**src/rtl/regfile_seq_if.sv**
```systemverilog
// regfile_seq_if: command and register-file port bundle for regfile_seq.
//   cmd_*  : command handshake (valid/ready), opcode, operands
//   rf_rd_*: combinational register-file read port
//   rf_wr_*: register-file write port, commits on the clk edge
//   busy/done/err: status; err qualifies the one-cycle done pulse
// slave  = the sequencer block, master = command source plus register file.
interface regfile_seq_if #(parameter int OP_W = 2);
  logic            cmd_valid;
  logic            cmd_ready;
  logic [OP_W-1:0] cmd_op;
  logic [2:0]      cmd_dst;
  logic [2:0]      cmd_src;
  logic [7:0]      cmd_imm;
  logic [2:0]      rf_rd_sel;
  logic            rf_rd_en;
  logic [7:0]      rf_rd_data;
  logic [2:0]      rf_wr_sel;
  logic            rf_wr_en;
  logic [7:0]      rf_wr_data;
  logic            busy;
  logic            done;
  logic            err;

  modport slave (
    input  cmd_valid, cmd_op, cmd_dst, cmd_src, cmd_imm, rf_rd_data,
    output cmd_ready, rf_rd_sel, rf_rd_en, rf_wr_sel, rf_wr_en, rf_wr_data,
           busy, done, err
  );

  modport master (
    output cmd_valid, cmd_op, cmd_dst, cmd_src, cmd_imm, rf_rd_data,
    input  cmd_ready, rf_rd_sel, rf_rd_en, rf_wr_sel, rf_wr_en, rf_wr_data,
           busy, done, err
  );
endinterface

```
**src/rtl/regfile_seq.sv**
```systemverilog
// regfile_seq: sequences 8-bit register-file operations for MOV, LDI,
// INC16 and DEC16 (register pairs BC/DE/HL) over a single read port and a
// single write port.
//   clk  : clock, all state changes on posedge
//   rst  : synchronous active-high reset
//   bus  : regfile_seq_if.slave (command handshake, rf read/write ports,
//          busy/done/err status)
// Every output is decoded from the current state, so IDLE (and therefore
// reset) drives all rf_* enables, selects and data to zero.
module regfile_seq #(
  parameter int OP_W = 2
) (
  input  logic         clk,
  input  logic         rst,
  regfile_seq_if.slave bus
);

  localparam logic [OP_W-1:0] OP_MOV = OP_W'(0);
  localparam logic [OP_W-1:0] OP_LDI = OP_W'(1);
  localparam logic [OP_W-1:0] OP_INC = OP_W'(2);
  localparam logic [OP_W-1:0] OP_DEC = OP_W'(3);

  typedef enum logic [3:0] {
    IDLE, LDI_WR, MOV_RD, MOV_WR, RD_LO, WR_LO, RD_HI, WR_HI, ERR
  } state_t;

  state_t          state, state_nx;
  logic [OP_W-1:0] op_q;
  logic [2:0]      dst_q, src_q;
  logic [7:0]      imm_q, temp;
  logic            carry;   // carry for INC16, borrow for DEC16
  logic            accept, cmd_bad, is_inc;
  logic [2:0]      lo_sel, hi_sel;

  assign accept = (state == IDLE) && bus.cmd_valid;
  assign is_inc = (op_q == OP_INC);
  // Pair code sits in dst[2:1]; the low byte register has bit 0 set.
  assign lo_sel = {dst_q[2:1], 1'b1};
  assign hi_sel = {dst_q[2:1], 1'b0};

  // Code 110 is the memory operand slot, not a register; pair 11 is SP/AF.
  always_comb begin
    cmd_bad = 1'b0;
    case (bus.cmd_op)
      OP_MOV:         cmd_bad = (bus.cmd_dst == 3'b110) || (bus.cmd_src == 3'b110);
      OP_LDI:         cmd_bad = (bus.cmd_dst == 3'b110);
      OP_INC, OP_DEC: cmd_bad = (bus.cmd_dst[2:1] == 2'b11);
      default:        cmd_bad = 1'b1;
    endcase
  end

  always_comb begin
    state_nx = state;
    case (state)
      IDLE: begin
        if (bus.cmd_valid) begin
          if (cmd_bad)                  state_nx = ERR;
          else if (bus.cmd_op == OP_LDI) state_nx = LDI_WR;
          else if (bus.cmd_op == OP_MOV) state_nx = MOV_RD;
          else                           state_nx = RD_LO;
        end
      end
      MOV_RD:  state_nx = MOV_WR;
      RD_LO:   state_nx = WR_LO;
      WR_LO:   state_nx = RD_HI;
      RD_HI:   state_nx = WR_HI;
      LDI_WR, MOV_WR, WR_HI, ERR: state_nx = IDLE;
      default: state_nx = IDLE;
    endcase
  end

  always_comb begin
    bus.rf_rd_sel  = 3'd0;
    bus.rf_rd_en   = 1'b0;
    bus.rf_wr_sel  = 3'd0;
    bus.rf_wr_en   = 1'b0;
    bus.rf_wr_data = 8'd0;
    bus.done       = 1'b0;
    bus.err        = 1'b0;
    case (state)
      LDI_WR: begin
        bus.rf_wr_en   = 1'b1;
        bus.rf_wr_sel  = dst_q;
        bus.rf_wr_data = imm_q;
        bus.done       = 1'b1;
      end
      MOV_RD: begin
        bus.rf_rd_en  = 1'b1;
        bus.rf_rd_sel = src_q;
      end
      MOV_WR: begin
        bus.rf_wr_en   = 1'b1;
        bus.rf_wr_sel  = dst_q;
        bus.rf_wr_data = temp;
        bus.done       = 1'b1;
      end
      RD_LO: begin
        bus.rf_rd_en  = 1'b1;
        bus.rf_rd_sel = lo_sel;
      end
      WR_LO: begin
        bus.rf_wr_en   = 1'b1;
        bus.rf_wr_sel  = lo_sel;
        bus.rf_wr_data = is_inc ? temp + 8'd1 : temp - 8'd1;
      end
      RD_HI: begin
        bus.rf_rd_en  = 1'b1;
        bus.rf_rd_sel = hi_sel;
      end
      WR_HI: begin
        bus.rf_wr_en   = 1'b1;
        bus.rf_wr_sel  = hi_sel;
        bus.rf_wr_data = is_inc ? temp + {7'd0, carry} : temp - {7'd0, carry};
        bus.done       = 1'b1;
      end
      ERR: begin
        bus.done = 1'b1;
        bus.err  = 1'b1;
      end
      default: ;
    endcase
  end

  assign bus.cmd_ready = (state == IDLE);
  assign bus.busy      = (state != IDLE);

  always_ff @(posedge clk) begin
    if (rst) begin
      state <= IDLE;
      op_q  <= '0;
      dst_q <= 3'd0;
      src_q <= 3'd0;
      imm_q <= 8'd0;
      temp  <= 8'd0;
      carry <= 1'b0;
    end else begin
      state <= state_nx;
      if (accept) begin
        op_q  <= bus.cmd_op;
        dst_q <= bus.cmd_dst;
        src_q <= bus.cmd_src;
        imm_q <= bus.cmd_imm;
      end
      case (state)
        MOV_RD, RD_LO, RD_HI: temp <= bus.rf_rd_data;
        // Low byte wraps exactly when it was FF (inc) or 00 (dec).
        WR_LO: carry <= is_inc ? (temp == 8'hFF) : (temp == 8'h00);
        default: ;
      endcase
    end
  end

endmodule

```
**src/flat_wrapper.sv**
```systemverilog
// flat-port wrapper written by rule: the top's interface ports become plain ports
module regfile_seq_flat 
#(
  parameter int OP_W = 2
)
  (clk, rst, bus_cmd_valid, bus_cmd_op, bus_cmd_dst, bus_cmd_src, bus_cmd_imm, bus_rf_rd_data, bus_cmd_ready, bus_rf_rd_sel, bus_rf_rd_en, bus_rf_wr_sel, bus_rf_wr_en, bus_rf_wr_data, bus_busy, bus_done, bus_err);
  regfile_seq_if #(.OP_W(OP_W)) bus_i ();
  input  logic clk;
  input  logic rst;
  input wire logic [$bits(bus_i.cmd_valid)-1:0] bus_cmd_valid;
  input wire logic [$bits(bus_i.cmd_op)-1:0] bus_cmd_op;
  input wire logic [$bits(bus_i.cmd_dst)-1:0] bus_cmd_dst;
  input wire logic [$bits(bus_i.cmd_src)-1:0] bus_cmd_src;
  input wire logic [$bits(bus_i.cmd_imm)-1:0] bus_cmd_imm;
  input wire logic [$bits(bus_i.rf_rd_data)-1:0] bus_rf_rd_data;
  output wire logic [$bits(bus_i.cmd_ready)-1:0] bus_cmd_ready;
  output wire logic [$bits(bus_i.rf_rd_sel)-1:0] bus_rf_rd_sel;
  output wire logic [$bits(bus_i.rf_rd_en)-1:0] bus_rf_rd_en;
  output wire logic [$bits(bus_i.rf_wr_sel)-1:0] bus_rf_wr_sel;
  output wire logic [$bits(bus_i.rf_wr_en)-1:0] bus_rf_wr_en;
  output wire logic [$bits(bus_i.rf_wr_data)-1:0] bus_rf_wr_data;
  output wire logic [$bits(bus_i.busy)-1:0] bus_busy;
  output wire logic [$bits(bus_i.done)-1:0] bus_done;
  output wire logic [$bits(bus_i.err)-1:0] bus_err;
  assign bus_i.cmd_valid = bus_cmd_valid;
  assign bus_i.cmd_op = bus_cmd_op;
  assign bus_i.cmd_dst = bus_cmd_dst;
  assign bus_i.cmd_src = bus_cmd_src;
  assign bus_i.cmd_imm = bus_cmd_imm;
  assign bus_i.rf_rd_data = bus_rf_rd_data;
  assign bus_cmd_ready = bus_i.cmd_ready;
  assign bus_rf_rd_sel = bus_i.rf_rd_sel;
  assign bus_rf_rd_en = bus_i.rf_rd_en;
  assign bus_rf_wr_sel = bus_i.rf_wr_sel;
  assign bus_rf_wr_en = bus_i.rf_wr_en;
  assign bus_rf_wr_data = bus_i.rf_wr_data;
  assign bus_busy = bus_i.busy;
  assign bus_done = bus_i.done;
  assign bus_err = bus_i.err;
  regfile_seq #(.OP_W(OP_W)) u_core (.clk(clk), .rst(rst), .bus(bus_i));
endmodule
```
**config.mk**
```make
export PLATFORM = ihp-sg13g2
export DESIGN_NAME = regfile_seq_flat
export DESIGN_NICKNAME = d
export VERILOG_FILES = /design/src/rtl/regfile_seq_if.sv /design/src/rtl/regfile_seq.sv /design/src/flat_wrapper.sv
export SDC_FILE = /design/constraint.sdc
export NUM_CORES = 1
export LEC_CHECK = 0
export ABC_AREA = 1
export ABC_CLOCK_PERIOD_IN_PS = 1200
export CAP_MARGIN = 20
export CELL_PAD_IN_SITES_DETAIL_PLACEMENT = 0
export CELL_PAD_IN_SITES_GLOBAL_PLACEMENT = 1
export CORE_ASPECT_RATIO = 0.75
export CORE_UTILIZATION = 42
export DETAILED_ROUTE_END_ITERATION = 10
export DONT_BUFFER_PORTS = 1
export PLACE_DENSITY = 0.82
export SLEW_MARGIN = 20
export SYNTH_ARGS = -nofsm -noshare
export SYNTH_HDL_FRONTEND = slang
export SYNTH_SLANG_ARGS = --single-unit
```
**constraint.sdc**
```tcl
create_clock -name clk -period 1.2 [get_ports clk]
set_clock_uncertainty 0.2 [all_clocks]
set_input_delay 0.06 -clock clk [delete_from_list [all_inputs] [get_ports clk]]
set_output_delay 0.06 -clock clk [all_outputs]
set_load 0.005 [all_outputs]
```
==> summary.txt, run 1 <==
die area -> 15400 sq um
Flop pwr share -> 50.6%
main flop type after synthesis -> dfrbpq_1
LEAKAGE -> 0.200 uW
Filler Cells Inserted -> 410
CTS root buffer -> buf_4
VDD IR max -> 8.33 mV
Worst Path Required -> 0.94 ns
share of layout cells above drive strength 1 -> 22.1%
most frequent CP cell -> nand2_2
Crit. End Element -> primary output
CP Launch Type -> flip-flop
Tmin final -> 1.63 ns
wirelength, routed -> 8250 um
critical path class -> flip-flop to primary output
Combinational Power Share -> 30.4%
largest net degree at the start of global routing -> 9
register bit count reported by yosys -> 29
Final period util -> 136%
Synth area leader -> dfrbpq_1
synth top area cells -> dfrbpq_1, o21ai_1, a21oi_1, inv_1, nand2_1
Critical Path AT -> 1.37 ns
Sw Pwr -> 778 uW
Worst Hold Class -> input pin to flip-flop
DR pass1 iterations -> 4
vias in the first global route -> 2212
Area Growth Syn to Fin -> 54.0%
DR vias -> 2155
Die Ht -> 112 um
Finished Layout Cells -> 412
RSZ-0062 raised after global routing -> true
max cap viols -> 0
clk sinks -> 29
Setup violations, final -> 42
antenna cells -> 0
failing checks -> setup timing
largest stage delay on the critical path -> 0.20 ns
largest family of logic cells by synthesized area -> simple AND/OR/NAND/NOR gates
fin nets -> 434
Seq. cell area -> 1430 sq um
TNS Setup -> -7.76 ns
hold path depth -> 2
crit-path cells -> nand2_2, buf_1, nor3_2, buf_2, nor2_1, a21oi_2, nor2b_2, nand2_2, nand2_2, nand2_2, nand3_1, nand3_1, nand2_1
Final Instance Area -> 5110 sq um
Via density -> 5.23
gr busiest metal -> Metal2
Synth top cells by count -> inv_1, o21ai_1, a21oi_1, dfrbpq_1, nand2_1
CTS Buffer Depth -> 2
Initial Utilization -> 43.0%
Crit-path slowest cell -> dfrbpq_2
# Taps -> 0
mux share of post-synthesis cell area -> 0%
library cells used by synthesis -> 27
clock share of power -> 19.0%
cell row count -> 20
Residual DRC -> 0
switch share -> 25.7%
routed len/inst -> 20.0 um
Synth Warn # -> 1
worst setup margin -> -0.432 ns
IO Port Bufs -> 0
Syn Inst Count -> 254
Placer Congestion -> 0.473
internal power -> 2240 uW
first-pass GRT wire length -> 12900 um
initial antenna violation count -> 0
Placed Cells -> 351
Placement Cell Area -> 4100 sq um
Metal2 usage -> 18.7%
drt first-iter violations -> 121
Worst-path clk slew -> 0.04 ns
final hold violation count -> 0
CTS buffer count -> 9
Slew HR -> 91.6%
Mapped Area -> 3320 sq um
Horiz. Die Dim -> 138 um
critical path fanouts, max -> 3
Metal3 Usage GRT -> 11.7%
highest clock rate -> 0.613 GHz
Total GRT Usage -> 7.44%
xor/xnor share of the synthesized area -> 2.19%
core box area -> 7730 sq um
area occupied by multi-input gates -> 1680 sq um
most numerous cell in the Yosys netlist -> inv_1
Clock Latency Late Sink -> 0.22 ns
CTS tree -> done
DP HPWL -> 6080 um
Syn Area/Cell -> 13.1 sq um
R2R cell count -> 11
compound-cell area share of the yosys netlist -> 21.8%
htree depth -> 3
Yosys top cell area share -> 42.8%
max-fanout violation count -> 0
max-slew violation count -> 0
GR Util Metal4 -> 0.470%
grt total ovfl -> 0
simple-gate share of the synthesized area -> 23.6%
Pwr Density -> 591 nW/um^2
Detail Route Antenna Nets -> 0
pin slew with the least headroom to its limit -> 0.212 ns
I/O pins -> 47
outcome -> finished, violations left
Seq/Total Area, Yosys -> 42.8%
worst max-delay path, delay by kind of cell (launching register included):
family	cells	cell delay, ns
compound gates	1	0.09
buf+inv	2	0.20
simple gates	10	0.66
flops	1	0.20
metal layers:
metal | vias to the layer above | share of wire (%) | routed length (um)
Metal1 | 1141 | - | -
Metal2 | 951 | 51 | 4230
Metal3 | 63 | 44 | 3660
Metal4 | 0 | 4.3 | 354
Metal5 | - | 0 | 0
stage by stage:
stage                     hold slack (ns)  util, %  power (uW)  setup slack, ns
after global routing               0.0824     66.2        3190           -0.603
after floorplan                   -0.0842        -        1970           -0.146
after CTS                          0.0917     64.3        2940           -0.392
after global placement            -0.0789     53.1        2220           -0.163
final                              0.0977     66.2        3020           -0.432
after detailed placement          -0.0808     53.1        2240           -0.172
worst paths after layout:
kind | startpoint | end | slack, ns
min | rst | u_core.carry$_SDFFE_PP0P_ | 0.1
min reg2reg | u_core.dst_q[0]$_SDFFE_PP0P_ | u_core.dst_q[0]$_SDFFE_PP0P_ | 0.1
max | u_core.state[0]$_SDFFE_PP0P_ | bus_rf_wr_data[5] | -0.43
max reg2reg | u_core.state[3]$_SDFFE_PP0P_ | u_core.temp[1]$_SDFFE_PP0P_ | -0.26
layout make-up:
cell class	instances	share of cell area (%)
inverters	46	5.21
flip-flops and latches	29	27.9
clock inverters	3	0.319
repair buffers	121	26.5
clock buffers	13	3.12
multi-input cells	171	32.8
tie cells	29	4.11
registers in the layout, indices dropped and copies added, names as in the netlist:
| register | cells |
|---|---|
| u_core.op_q | 2 |
| u_core.carry | 1 |
| u_core.src_q | 3 |
| u_core.dst_q | 3 |
| u_core.imm_q | 8 |
| u_core.temp | 8 |
| u_core.state | 4 |
what timing repair did:
item,in CTS,in global routing
hold buffers,26,0
pin swaps,10,14
gates resized for setup,32,33
setup endpoints to repair,43,46
setup buffers,17,14
hold endpoints to repair,29,0
placed cells by master, fill, tap and decap left out:
cell and instances:
a21oi_1 27, a21oi_2 3, a221oi_1 1, a22oi_1 8, and3_1 1, buf_1 65, buf_2 21, buf_4 10
buf_8 12, dfrbpq_1 26, dfrbpq_2 3, dlygate4sd3_1 26, inv_1 44, inv_2 3, inv_4 2, nand2_1 20
nand2_2 15, nand2b_1 4, nand2b_2 2, nand3_1 10, nand3b_1 1, nand4_1 2, nor2_1 7, nor2_2 14
nor2b_1 2, nor2b_2 2, nor3_1 3, nor3_2 4, nor4_1 2, o21ai_1 38, tiehi 29, xnor2_1 4
xor2_1 1
power by group through the flow:
stage	clock network [uW]	logic, uW	registers [uW]
6_report	573	919	1530
5_1_grt	629	1020	1540
4_1_cts	583	832	1520
3_5_place_dp	0	699	1540
3_3_place_gp	0	681	1540
2_1_floorplan	0	440	1530
kinds of logic after synthesis:
| logic type | count (synthesis) |
|---|---|
| other | 1 |
| DFF | 29 |
| xor gates and xnor gates | 5 |
| AOI/OAI and AO/OA | 77 |
| and+or+nand+nor | 89 |
| buffers and inverters | 53 |
Note: power is estimated with default switching activity, not from simulation.
==> run 2, diff against run 1 <==
- CORE_UTILIZATION: 42 -> 44
- CTS_BUF_LIST: default -> sg13g2_buf_2
- PLACE_DENSITY: 0.82 -> 0.86
==> run 2 against run 1 <==
  * Largest cell class unchanged
  * Critical endpoint unchanged
  * Sequential cell count unchanged
  * Critical path depth increased by 1
  * The run still ends with setup timing unresolved
  * Hold slack got worse by 0.013 ns
  * Utilization increased by 2.5 points
  * Total power decreased by 5.8%
==> summary.txt, run 2 (synthesis gave the netlist of run 1 again) <==
outcome -> finished, violations left
failing checks -> setup timing
Final period util -> 137% (+0.71 points)
Die Ht -> 110 um (-1.6%)
critical path class -> flip-flop to primary output
IO Port Bufs -> 0 (unchanged)
Via density -> 5.21 (-0.40%)
CP Launch Type -> flip-flop
Horiz. Die Dim -> 135 um (-1.7%)
VDD IR max -> 4.34 mV (-48%)
worst reg2reg setup slack -> -0.20 ns (+0.06 ns)
max-slew violation count -> 0 (unchanged)
grt total ovfl -> 0 (unchanged)
fin nets -> 423 (-2.5%)
Residual DRC -> 0 (unchanged)
# Taps -> 0 (unchanged)
crit-path cells -> nand2_2, nor2_2, nand2_2, nand2_2, nor2_2, nor2_2, nor2b_2, nand2_2, nand2_2, nand2_2, nand2_1, nand2_1, nand3_1, nand2_2
cell row count -> 19 (-5.0%)
I/O pins -> 47 (unchanged)
highest clock rate -> 0.610 GHz (-0.52%)
Area Growth Syn to Fin -> 48.3%
Detail Route Antenna Nets -> 0 (unchanged)
Crit path max-delay family -> simple AND/OR/NAND/NOR gates
critical path fanouts, max -> 7 (+4)
CTS Buffer Depth -> 2 (unchanged)
DR pass1 iterations -> 4 (unchanged)
most frequent cells in the layout -> buf_1, inv_1, o21ai_1, tiehi, a21oi_1
Metal3 Routed Length -> 3700 um (+1.0%)
most frequent CP cell -> nand2_2
Slew HR -> 93.0% (+1.5 points)
CTS buffer count -> 9 (unchanged)
RSZ-0062 raised after global routing -> true
Placer Congestion -> 0.484 (+2.4%)
Place WS -> -0.194 ns (-0.0213 ns)
largest net degree at the start of global routing -> 9 (unchanged)
htree depth -> 3 (unchanged)
DP HPWL -> 6080 um (about the same)
initial antenna violation count -> 0 (unchanged)
Finished Layout Cells -> 401 (-2.7%)
Largest regs -> u_core.imm_q (8), u_core.temp (8), u_core.state (4)
first-pass GRT wire length -> 12800 um (-1.2%)
die area -> 14900 sq um (-3.3%)
core box area -> 7170 sq um (-7.2%)
Metal2 Wirelength -> 4240 um (+0.31%)
CTS tree -> done
CTS root buffer -> buf_2
vias in the first global route -> 2191 (-0.95%)
antenna cells -> 0 (unchanged)
max-fanout violation count -> 0 (unchanged)
Clock Latency Late Sink -> 0.24 ns (+0.02 ns)
Placed Cells -> 341 (-2.8%)
max cap viols -> 0 (unchanged)
DR vias -> 2089 (-3.1%)
clk sinks -> 29 (unchanged)
largest stage delay on the critical path -> 0.21 ns (about the same)
Detail Route Metal4 WL -> 219 um (-38%)
Crit. End Element -> primary output
WP buf/inv -> 0 (-2)
commonest non-fill, non-tap cell in the layout -> buf_1
Setup violations, final -> 43 (+2.4%)
Initial Utilization -> 46.3% (+3.3 points)
worst setup margin -> -0.441 ns (-0.00854 ns)
pin slew with the least headroom to its limit -> 0.175 ns (-0.0364 ns)
Worst Hold Class -> input pin to flip-flop
Worst Path Required -> 0.94 ns (about the same)
wirelength, routed -> 8160 um (-1.0%)
final hold violation count -> 0 (unchanged)
drt first-iter violations -> 125 (+3.3%)
Crit-path slowest cell -> dfrbpq_1
routed len/inst -> 20.3 um (+1.7%)
Tmin final -> 1.64 ns (+0.00854 ns)
Worst-path clk slew -> 0.05 ns (about the same)
share of layout cells above drive strength 1 -> 17.5% (-4.6 points)
LEAKAGE -> 0.174 uW (-13%)
Critical Path AT -> 1.38 ns (about the same)
Total GRT Usage -> 7.68% (+0.23 points)
Pwr Density -> 578 nW/um^2 (-2.1%)
## run 2: changes by cell type in the layout (fill, tap and decap cells not counted), sizes merged
cell | before | now
buf | 108 | 97
## run 2: worst register-to-register path: stages (launching register included)
cell and delay, ns:
dfrbpq_2 0.20, buf_1 0.09, buf_8 0.09, nor2_2 0.07, inv_2 0.05, nor2_2 0.07
inv_2 0.05, nor2_2 0.11, buf_8 0.11, buf_8 0.08, o21ai_1 0.08, a21oi_1 0.08
## run 2: path summary, 6_finish.rpt
kind / from / to / depth (start not counted)
worst max-delay path: u_core.state[1]$_SDFFE_PP0P_ / bus_rf_wr_data[5] / 14
worst min-delay path: rst / u_core.carry$_SDFFE_PP0P_ / 2
worst max register to register: u_core.state[3]$_SDFFE_PP0P_ / u_core.imm_q[6]$_SDFFE_PP0P_ / 11
worst min register to register: u_core.dst_q[0]$_SDFFE_PP0P_ / u_core.dst_q[0]$_SDFFE_PP0P_ / 2
## run 2: metrics by stage
step | util (%) | area, sq um | power [uW] | TNS [ns] | hold WS, ns
floorplan | - | 3550 | 1970 | -1.15 | -0.0842
global placement | 56.0 | 4010 | 2200 | -3.97 | -0.0803
detailed placement | 56.0 | 4010 | 2220 | -4.70 | -0.0787
CTS | 67.8 | 4860 | 2820 | -7.15 | 0.0685
global route | 68.6 | 4920 | 2990 | -11.42 | 0.0689
finish | 68.6 | 4920 | 2850 | -7.84 | 0.0848
## run 2: timing repair
action                                  CTS  global route
resized for setup                        25            12
endpoints found under the setup margin   45            48
setup buffers                            20             4
hold buffers                             26             0
endpoints found under the hold margin    29             0
cloned                                    0             0
pin swaps                                11            12
## run 2: per-layer routing
metal / vias to the layer above / GRT usage [%] / share of wire [%]
Metal5: - / 0 / 0
Metal4: 0 / 0.154 / 2.7
Metal3: 45 / 12.5 / 45
Metal2: 925 / 18.6 / 52
Metal1: 1119 / - / -
## run 2: report_power, final
part	total (uW)	switching (uW)	internal, uW
clock network	455	238	217
registers	1520	61.2	1460
logic	866	439	427
## run 2: final cells by class
| cell class | instances | area (sq um) |
|---|---|---|
| clock buffer | 13 | 118 |
| clock inverter | 3 | 16.3 |
| fill | 361 | 2250 |
| inverter | 46 | 265 |
| multi-input combinational | 171 | 1640 |
| sequential | 29 | 1420 |
| tie | 29 | 210 |
| timing repair buffer | 110 | 1250 |
==> run 3, diff against run 2 <==
- REMOVE_ABC_BUFFERS: default -> 1
==> run 3 against run 2 <==
  * The run still ends with setup timing unresolved
  * Die area did not move
  * Utilization is 2.0 points higher
  * Global-route usage up 0.23 points
  * Sequential cell count unchanged
==> summary.txt, run 3 (synthesis gave the netlist of run 1 again) <==
outcome -> finished, violations left
failing checks -> setup timing
commonest non-fill, non-tap cell in the layout -> buf_1
internal power -> 2110 uW (+0.19%)
Sw Pwr -> 755 uW (+2.3%)
grt total ovfl -> 0 (unchanged)
cell row count -> 19 (unchanged)
highest clock rate -> 0.608 GHz (-0.25%)
largest stage delay on the critical path -> 0.21 ns (about the same)
share of layout cells above drive strength 1 -> 21.2% (+3.7 points)
htree depth -> 3 (unchanged)
drt first-iter violations -> 103 (-18%)
DR vias -> 2092 (+0.14%)
CTS buffer count -> 9 (unchanged)
I/O pins -> 47 (unchanged)
Metal3 Usage GRT -> 12.8% (+0.24 points)
Pwr Density -> 566 nW/um^2 (-2.1%)
Setup violations, final -> 41 (-4.7%)
CP Launch Type -> flip-flop
Worst-path clk slew -> 0.06 ns (about the same)
max cap viols -> 0 (unchanged)
vias in the first global route -> 2187 (-0.18%)
TNS Setup -> -5.01 ns (+2.83 ns)
Crit path max-delay family -> simple AND/OR/NAND/NOR gates
Slew HR -> 92.4% (-0.64 points)
Placer Congestion -> 0.487 (+0.56%)
core box area -> 7170 sq um (unchanged)
die area -> 14900 sq um (unchanged)
gr busiest metal -> Metal2
LEAKAGE -> 0.171 uW (-1.5%)
WP buf/inv -> 1 (+1)
# Taps -> 0 (unchanged)
critical path class -> flip-flop to primary output
clk sinks -> 29 (unchanged)
Horiz. Die Dim -> 135 um (unchanged)
first-pass GRT wire length -> 13300 um (+3.7%)
max-fanout violation count -> 0 (unchanged)
CTS Buffer Depth -> 2 (unchanged)
Worst Setup SP -> u_core.state[3]$_SDFFE_PP0P_
DP HPWL -> 6060 um (-0.27%)
Crit. End Element -> primary output
Final Instance Area -> 5070 sq um (+2.9%)
crit-path cells -> inv_4, nand2_2, nor2_2, nand2_2, nand2_2, nor2_2, nor2_2, nor2b_2, nand2_2, nand3_1, nand2_1, nand2_1, nand3_1, nand2_2
Residual DRC -> 0 (unchanged)
largest net degree at the start of global routing -> 9 (unchanged)
initial antenna violation count -> 0 (unchanged)
DR pass1 iterations -> 4 (unchanged)
Worst Path Required -> 0.94 ns (about the same)
Worst Hold Class -> input pin to flip-flop
Filler Cells Inserted -> 338 (-6.4%)
routed len/inst -> 19.7 um (-3.0%)
Largest regs -> u_core.imm_q (8), u_core.temp (8), u_core.state (4)
Metal2 usage -> 19.5% (+0.86 points)
Combinational Power Share -> 33.5% (+3.1 points)
Area Growth Syn to Fin -> 52.6%
Final period util -> 137% (+0.34 points)
most frequent cells in the layout -> buf_1, inv_1, o21ai_1, tiehi
worst setup margin -> -0.445 ns (-0.00410 ns)
Finished Core Util -> 70.6% (+2.0 points)
hold path start -> bus_cmd_imm[0]
clock share of power -> 13.4% (-2.6 points)
Detail Route Antenna Nets -> 0 (unchanged)
max-slew violation count -> 0 (unchanged)
pin slew with the least headroom to its limit -> 0.191 ns (+0.0160 ns)
CTS root buffer -> buf_2
IO Port Bufs -> 0 (unchanged)
CTS tree -> done
Crit-path slowest cell -> dfrbpq_2
Die Ht -> 110 um (unchanged)
Place WS -> -0.205 ns (-0.0109 ns)
wirelength, routed -> 8020 um (-1.7%)
GR Util Metal4 -> 0% (-0.15 points)
Via density -> 5.15 (-1.1%)
FF-to-FF Start -> u_core.state[3]$_SDFFE_PP0P_
most frequent CP cell -> nand2_2
critical path fanouts, max -> 7 (unchanged)
Clock Latency Late Sink -> 0.23 ns (about the same)
final hold violation count -> 0 (unchanged)
antenna cells -> 0 (unchanged)
Critical Path AT -> 1.38 ns (about the same)
RSZ-0062 raised after global routing -> true
switch share -> 26.3% (+0.40 points)
Initial Utilization -> 46.3% (unchanged)
Flop pwr share -> 53.1% (-0.5 points)
VDD IR max -> 7.81 mV (+80%)
Placement Cell Area -> 4080 sq um (+1.8%)
fin nets -> 432 (+2.1%)
Tmin final -> 1.64 ns (+0.00410 ns)
Total GRT Usage -> 7.90% (+0.23 points)
-- run 3: cell count changes in the layout (fill, tap and decap cells not counted), moves of 2 or more --
cell     before  now
nand2_2      11   14
nand2_1      24   21
inv_2         2    5
buf_1        63   61
buf_2        21   26
inv_1        45   43
buf_8        12   14
-- run 3: worst paths after layout --
check / cells past startpoint / to / slack, ns
hold / removal: 3 / u_core.imm_q[0]$_SDFFE_PP0P_ / 0.10
setup reg to reg: 10 / u_core.temp[5]$_SDFFE_PP0P_ / -0.13
hold reg to reg: 2 / u_core.dst_q[0]$_SDFFE_PP0P_ / 0.11
setup / recovery: 14 / bus_rf_wr_data[7] / -0.44
-- run 3: layer usage --
| layer | wire length [um] | up-vias |
|---|---|---|
| Metal1 | - | 1131 |
| Metal2 | 4210 | 888 |
| Metal3 | 3450 | 68 |
| Metal4 | 345 | 5 |
| Metal5 | 19 | - |
-- run 3: timing repair --
action | CTS | global route
setup buffers | 18 | 10
setup endpoints to repair | 44 | 46
hold buffers | 26 | 0
pin swaps | 14 | 13
resized for setup | 41 | 20
hold endpoints to repair | 29 | 0
-- run 3: area by class of cell --
type / count / area [sq um] / share of cell area [%]
sequential: 29 / 1420 / 28.1
tie: 29 / 210 / 4.15
timing repair buffer: 119 / 1400 / 27.6
clock inverter: 3 / 16.3 / 0.322
clock buffer: 9 / 81.6 / 1.61
inverter: 46 / 265 / 5.23
multi-input combinational: 171 / 1670 / 33.0
-- run 3: worst register-to-register path: stages, from the launching register on --
cell and delay (ns):
dfrbpq_2 0.21, buf_1 0.09, nor2_2 0.07, inv_2 0.05, buf_1 0.08, nor3_2 0.08
nand2b_2 0.14, buf_8 0.09, buf_8 0.07, o21ai_1 0.07, a21oi_1 0.07
-- run 3: power groups by stage --
| stage | registers (uW) | clock network (uW) | logic [uW] |
|---|---|---|---|
| final | 1520 | 385 | 961 |
| after global routing | 1530 | 438 | 1060 |
| after CTS | 1520 | 389 | 897 |
| after detailed placement | 1540 | 0 | 694 |
| after global placement | 1530 | 0 | 672 |
| after floorplan | 1530 | 0 | 410 |
-- run 3: per-stage QoR --
stage / power, uW / instances / hold WS, ns
after floorplan: 1940 / 275 / -0.0842
after global placement: 2210 / 347 / -0.0792
after detailed placement: 2230 / 347 / -0.0744
after CTS: 2810 / 399 / 0.0859
after global routing: 3030 / 406 / 0.0857
final: 2870 / 406 / 0.101
